==> config.mk <==
export PLATFORM = ihp-sg13g2
export DESIGN_NAME = cpu_seq
export DESIGN_NICKNAME = d
export VERILOG_FILES = /design/src/rtl/cpu_pkg.sv /design/src/rtl/cpu_decode.sv /design/src/rtl/cpu_seq.sv
export SDC_FILE = /design/constraint.sdc
export NUM_CORES = 1
export LEC_CHECK = 0
export ABC_CLOCK_PERIOD_IN_PS = 1200
export BUFFER_PORTS_ARGS = -buffer_cell sg13g2_buf_1
export CAP_MARGIN = 30
export CELL_PAD_IN_SITES_DETAIL_PLACEMENT = 1
export CELL_PAD_IN_SITES_GLOBAL_PLACEMENT = 2
export CORE_MARGIN = 20
export CORE_UTILIZATION = 31
export DETAILED_ROUTE_END_ITERATION = 6
export PLACE_DENSITY = 0.82
export SETUP_SLACK_MARGIN = 0.05
export SYNTH_ARGS = -nofsm -noshare
export SYNTH_HDL_FRONTEND = slang
export SYNTH_HIERARCHICAL = 1
export SYNTH_SLANG_ARGS = --single-unit
==> constraint.sdc <==
create_clock -name clk -period 1.2 [get_ports clk]
set_input_delay 0.12 -clock clk [delete_from_list [all_inputs] [get_ports clk]]
set_output_delay 0.12 -clock clk [all_outputs]
set_load 0.005 [all_outputs]
==> src/rtl/cpu_pkg.sv <==
// Shared definitions for the 4-bit accumulator CPU sequencer:
// opcodes, ALU op encodings, sequencer states and default widths.
package cpu_pkg;

   localparam int unsigned ADDR_W_DEF = 4;
   localparam int unsigned DATA_W_DEF = 4;
   localparam int unsigned OPC_W      = 4;

   localparam logic [OPC_W-1:0] OP_HALT = 4'b0000;
   localparam logic [OPC_W-1:0] OP_LOAD = 4'b0001;
   localparam logic [OPC_W-1:0] OP_ADD  = 4'b0010;
   localparam logic [OPC_W-1:0] OP_SUB  = 4'b0011;
   localparam logic [OPC_W-1:0] OP_AND  = 4'b0100;
   localparam logic [OPC_W-1:0] OP_OR   = 4'b0101;
   localparam logic [OPC_W-1:0] OP_XOR  = 4'b0110;
   localparam logic [OPC_W-1:0] OP_XNOR = 4'b0111;
   localparam logic [OPC_W-1:0] OP_NOP  = 4'b1000;

   typedef enum logic [2:0] {
      ALU_ADD  = 3'b000,
      ALU_SUB  = 3'b001,
      ALU_AND  = 3'b010,
      ALU_OR   = 3'b011,
      ALU_XOR  = 3'b100,
      ALU_XNOR = 3'b101
   } alu_op_e;

   typedef enum logic [2:0] {
      S_IDLE, S_F_OP, S_F_ARG, S_DEC, S_EXEC, S_LD0, S_LD1, S_HALT
   } state_e;

   // States in which the core counts as running
   function automatic logic is_busy_state(input state_e s);
      return s inside {S_F_OP, S_F_ARG, S_DEC, S_EXEC, S_LD0, S_LD1};
   endfunction

endpackage

==> src/rtl/cpu_decode.sv <==
// Combinational opcode decoder: latched opcode -> ALU op and instruction class.
module cpu_decode
   import cpu_pkg::*;
#(
   parameter int unsigned DATA_W = DATA_W_DEF
) (
   input  logic [DATA_W-1:0] ir,
   output alu_op_e           alu_op,
   output logic              is_load,
   output logic              is_halt,
   output logic              is_nop,
   output logic              illegal
);

   always_comb begin
      alu_op  = ALU_ADD;
      is_load = 1'b0;
      is_halt = 1'b0;
      is_nop  = 1'b0;
      illegal = 1'b0;
      case (ir)
         DATA_W'(OP_HALT): is_halt = 1'b1;
         DATA_W'(OP_LOAD): is_load = 1'b1;
         DATA_W'(OP_ADD):  alu_op  = ALU_ADD;
         DATA_W'(OP_SUB):  alu_op  = ALU_SUB;
         DATA_W'(OP_AND):  alu_op  = ALU_AND;
         DATA_W'(OP_OR):   alu_op  = ALU_OR;
         DATA_W'(OP_XOR):  alu_op  = ALU_XOR;
         DATA_W'(OP_XNOR): alu_op  = ALU_XNOR;
         DATA_W'(OP_NOP):  is_nop  = 1'b1;
         default:          illegal = 1'b1;
      endcase
   end

endmodule

==> src/rtl/cpu_seq.sv <==
// Multi-cycle fetch/decode/execute sequencer for the 4-bit accumulator CPU,
// sharing the IMEM write port with a host loader while the core is stopped.
module cpu_seq
   import cpu_pkg::*;
#(
   parameter int unsigned ADDR_W = ADDR_W_DEF,
   parameter int unsigned DATA_W = DATA_W_DEF
) (
   input  logic              clk,
   input  logic              reset,
   input  logic              start,
   input  logic              stop,
   output logic              busy,
   output logic              halted,
   output logic              err,
   output logic [ADDR_W-1:0] pc,
   output logic [DATA_W-1:0] ir,
   output logic [DATA_W-1:0] operand,
   output logic [ADDR_W-1:0] imem_addr,
   output logic              imem_re,
   input  logic [DATA_W-1:0] imem_rdata,
   output logic              imem_we,
   output logic [DATA_W-1:0] imem_wdata,
   input  logic              host_valid,
   output logic              host_ready,
   input  logic [ADDR_W-1:0] host_addr,
   input  logic [DATA_W-1:0] host_data,
   output logic [ADDR_W-1:0] dmem_addr,
   output logic              dmem_re,
   input  logic [DATA_W-1:0] dmem_rdata,
   output logic [2:0]        alu_op,
   output logic              acc_we,
   output logic              r0_we,
   output logic              r1_we
);

   state_e  state_q, state_d;
   logic    stop_pend_q;
   logic    stop_now;
   logic    host_wr;
   logic    launch;
   alu_op_e dec_alu_op;
   logic    dec_load, dec_halt, dec_nop, dec_illegal;

   cpu_decode #(.DATA_W(DATA_W)) u_decode (
      .ir      (ir),
      .alu_op  (dec_alu_op),
      .is_load (dec_load),
      .is_halt (dec_halt),
      .is_nop  (dec_nop),
      .illegal (dec_illegal)
   );

   // A host write in the same cycle blocks start
   assign launch   = start && !host_valid;
   assign stop_now = stop_pend_q || stop;

   // Memory port muxing: host write passes straight through to IMEM
   assign host_wr    = host_valid && host_ready;
   assign imem_we    = host_wr;
   assign imem_wdata = host_data;
   assign imem_addr  = host_wr ? host_addr
                     : (state_q == S_F_ARG) ? pc + ADDR_W'(1) : pc;
   assign dmem_re    = ((state_q == S_DEC) && dec_load) || (state_q == S_LD0);
   assign dmem_addr  = (state_q == S_LD0) ? ADDR_W'(operand) + ADDR_W'(1)
                                         : ADDR_W'(imem_rdata);

   always_comb begin
      state_d = state_q;
      case (state_q)
         S_IDLE, S_HALT: if (launch) state_d = S_F_OP;
         S_F_OP:  state_d = S_F_ARG;
         S_F_ARG: state_d = S_DEC;
         S_DEC: begin
            if (dec_halt || dec_illegal) state_d = S_HALT;
            else if (dec_nop)            state_d = stop_now ? S_HALT : S_F_OP;
            else if (dec_load)           state_d = S_LD0;
            else                         state_d = S_EXEC;
         end
         S_EXEC:  state_d = stop_now ? S_HALT : S_F_OP;
         S_LD0:   state_d = S_LD1;
         S_LD1:   state_d = stop_now ? S_HALT : S_F_OP;
         default: state_d = S_IDLE;
      endcase
   end

   // Strobes are registered from the next state so they line up with it
   always_ff @(posedge clk or negedge reset) begin
      if (!reset) begin
         state_q     <= S_IDLE;
         stop_pend_q <= 1'b0;
         pc          <= '0;
         ir          <= '0;
         operand     <= '0;
         err         <= 1'b0;
         busy        <= 1'b0;
         halted      <= 1'b0;
         host_ready  <= 1'b0;
         imem_re     <= 1'b0;
         acc_we      <= 1'b0;
         r0_we       <= 1'b0;
         r1_we       <= 1'b0;
         alu_op      <= ALU_ADD;
      end else begin
         state_q    <= state_d;
         busy       <= is_busy_state(state_d);
         halted     <= (state_d == S_HALT);
         host_ready <= (state_d == S_IDLE) || (state_d == S_HALT);
         imem_re    <= (state_d == S_F_OP) || (state_d == S_F_ARG);
         acc_we     <= (state_d == S_EXEC);
         r0_we      <= (state_d == S_LD0);
         r1_we      <= (state_d == S_LD1);
         alu_op     <= (state_d == S_EXEC) ? dec_alu_op : ALU_ADD;

         if (state_d == S_HALT)
            stop_pend_q <= 1'b0;
         else if (is_busy_state(state_q) && stop)
            stop_pend_q <= 1'b1;

         case (state_q)
            S_IDLE, S_HALT: begin
               if (launch) begin
                  pc  <= '0;
                  err <= 1'b0;
               end
            end
            S_F_ARG: ir <= imem_rdata;
            S_DEC: begin
               operand <= imem_rdata;
               pc      <= pc + ADDR_W'(2);
               if (dec_illegal) err <= 1'b1;
            end
            default: ;
         endcase
      end
   end

endmodule

==> metrics.md <==
| Metric | Value |
|---|---|
| Status | `finished clean` |
| Syn Area/Cell | `18.6 µm²` |
| Routed WL per cell | `26.1 µm` |
| Critical path type | `reg2reg` |
| CP startpoint | `ir[0]$_DFFE_PN0P_` |
| Endpoints failing hold | `0` |
| Mapped Area | `0.00237 mm²` |
| Worst-Skew Late Latency | `200 ps` |
| Startpoint type of the worst setup path | `register` |
| Worst Hold Launch | `imem_rdata[3]` |
| RSZ-0062 raised after global routing | `true` |
| Initial core utilization | `0.328` |
| Max Slew Vio Count | `0` |
| Initial antenna violation count | `0` |
| # nets final | `215` |
| Initial drt markers | `21` |
| N_diodes | `0` |
| Drt first pass iters | `4` |
| Routed Antenna Nets | `0` |
| PortBufs | `44` |
| Worst-case reg-to-reg path depth | `8` |
| CP max stage delay | `210 ps` |
| Crit-path cells | `nor3_2, and2_2, o21ai_1, a221oi_1, a21oi_2, buf_8, buf_1, nand3_1` |
| # setup viols final | `0` |
| # rows | `22` |
| Io pins | `58` |
| Final Instance Area | `0.00290 mm²` |
| Clk sinks | `26` |
| Synth warn | `4` |
| Num CTS Buffers | `5` |
| Flop2flop setup slack | `4 ps` |
| Worst path required time | `1280 ps` |
| Clock-pin slew on the worst setup and hold paths | `50 ps` |
| Die area | `0.0162 mm²` |
| Highest-count cells in the layout ignoring fill and taps | `62 x buf_1, 21 x dfrbpq_1, 12 x mux2_1` |
| Cells after Synth | `127` |
| FF-to-FF Start | `ir[0]$_DFFE_PN0P_` |
| Synthesized flop and latch total | `26` |
| Fmax | `836 MHz` |
| Via count | `1057` |
| CP Buf/Inv Count | `2` |
| Fin crit period | `1200 ps` |
| Max IR drop VDD | `6.74 mV` |
| Tapcells | `0` |
| Instance count on the critical path | `8` |
| Top-area cell type share of the netlist area | `0.538` |
| Pwr dens | `1290 mW/mm²` |
| Worst hold path class | `in2reg` |
| Largest area contributor in the netlist | `dfrbpq_1` |
| Die height | `127 µm` |
| Final wirelength | `5070 µm` |
| Static leakage | `0.265 µW` |
| Core footprint | `0.00722 mm²` |
| Gpl congestion | `0.500` |
| WHS Path Cells | `2` |
| Post-synthesis sequential area ratio | `0.538` |
| GRT Total Usage | `0.0431` |
| Worst path slowest cell | `a221oi_1` |
| Pin count of the biggest net entering global routing | `9` |
| CTS root buffer | `buf_4` |
| Crit path max fanout | `3` |
| Share of cells above drive strength 1 | `0.155` |
| Max Cap Violations | `0` |
| Final Cycle Share | `0.997` |
| Area grow syn2layout | `22.5%` |
| Detail-routed via count per cell | `5.45` |
| CTS tree | `done` |
| Synth top area cells | `dfrbpq_1 54%, mux2_1 9.2%, nor2_1 3.7%, and2_1 3.4%, o21ai_1 3.4%` |
| Grt total ovfl | `0` |
| Placed cell areas | `0.00267 mm²` |
| First-pass GRT wire length | `7550 µm` |
| Hpwl dp | `4090 µm` |
| Remaining DRCs | `0` |
| Clk buf depth | `2` |
| Vias in the first global route | `1077` |
| Arrival time worst endpoint | `1270 ps` |
| Crit end category | `register` |
| Max H-tree Level | `2` |
| Die width | `127 µm` |
| Max-fanout violation count | `0` |
| Most common cell after layout, fill and taps aside | `buf_1` |
| Headroom to the max-slew limit | `0.923` |
| Worst path top cell family by delay | `compound AO/OA/AOI/OAI gates` |
| Layout fillers | `522` |
| Worst slew pin tran | `194 ps` |
| Mapped Nets | `148` |
| Post-synth cell types | `29` |
| Worst hold slack | `136 ps` |
| Setup Skew | `8.20 ps` |
-- timing repair --
action	CTS	global route
setup buffers	2	9
pin swaps	2	7
gates resized for setup	6	12
endpoints found under the setup margin	7	13
hold buffers	0	0
-- state kept, by name, indices dropped and copies added (netlist names), 3 cells and up --
name	flops
operand	4
state_q	3
alu_op	3
pc	3
ir	4
-- cell families after synthesis --
family / share of synthesized area
AND/OR/NAND/NOR: 0.201
flip-flops: 0.538
AO/OA/AOI/OAI: 0.0758
buffers and inverters: 0.0598
multiplexers: 0.0920
XOR/XNOR: 0.0307
other: 0.00307
-- per-layer routing --
layer	track usage	wire, µm	share of wire	up-vias
Metal4	0	39	0.0077	0
Metal3	0.0602	2090	0.41	9
Metal5	0	0	0	-
Metal2	0.120	2940	0.58	475
Metal1	-	-	-	573
-- per-stage QoR --
stage           util  total power, µW  TNS, ps  cells  worst slack, ps
3_3_place_gp   0.370             3190        0    176             88.5
4_1_cts        0.386             3620        0    185             42.2
5_1_grt        0.401             3990     -139    194            -49.5
2_1_floorplan      -             2800        0    127              154
6_report       0.401             3740        0    194             3.59
3_5_place_dp   0.370             3240        0    176             46.7
-- synthesized netlist by cell type --
library cell	n
a21oi_2	1
a221oi_1	1
a21oi_1	5
nand2_2	2
o21ai_1	9
xor2_1	3
inv_2	1
nand3_1	3
mux2_1	12
xnor2_1	2
a22oi_1	1
and3_1	3
nand2_1	8
nand3b_1	1
inv_1	4
dfrbpq_1	26
nor3_2	2
nor2_1	12
buf_1	6
nor3_1	2
nor2b_2	1
tielo	1
buf_8	1
or3_1	1
and2_1	9
a21o_1	1
nand2b_1	2
buf_16	1
nor2b_1	6
-- layout make-up --
type | instances | area, µm² | area share
Multi-Input combinational cell | 87 | 967 | 0.334
Timing Repair Buffer | 68 | 524 | 0.181
Clock buffer | 5 | 72.6 | 0.0250
Clock inverter | 2 | 10.9 | 0.00375
Sequential cell | 26 | 1280 | 0.442
Tie cell | 1 | 7.26 | 0.00250
Inverter | 5 | 34.5 | 0.0119
-- final timing paths --
path,end
worst max-delay path,state_q[2]$_DFF_PN0_
worst min-delay path,ir[3]$_DFFE_PN0P_
worst max register to register,state_q[2]$_DFF_PN0_
worst min register to register,err$_DFFE_PN0P_
max in group asynchronous,operand[3]$_DFFE_PN0P_
min in group asynchronous,operand[1]$_DFFE_PN0P_
-- report_power, final --
| part | total [µW] | internal, µW | switching (µW) |
|---|---|---|---|
| Combinational | 1450 | 754 | 701 |
| Sequential | 1940 | 1730 | 208 |
| Clock | 344 | 159 | 184 |
Note: power is estimated with default switching activity, not from simulation.
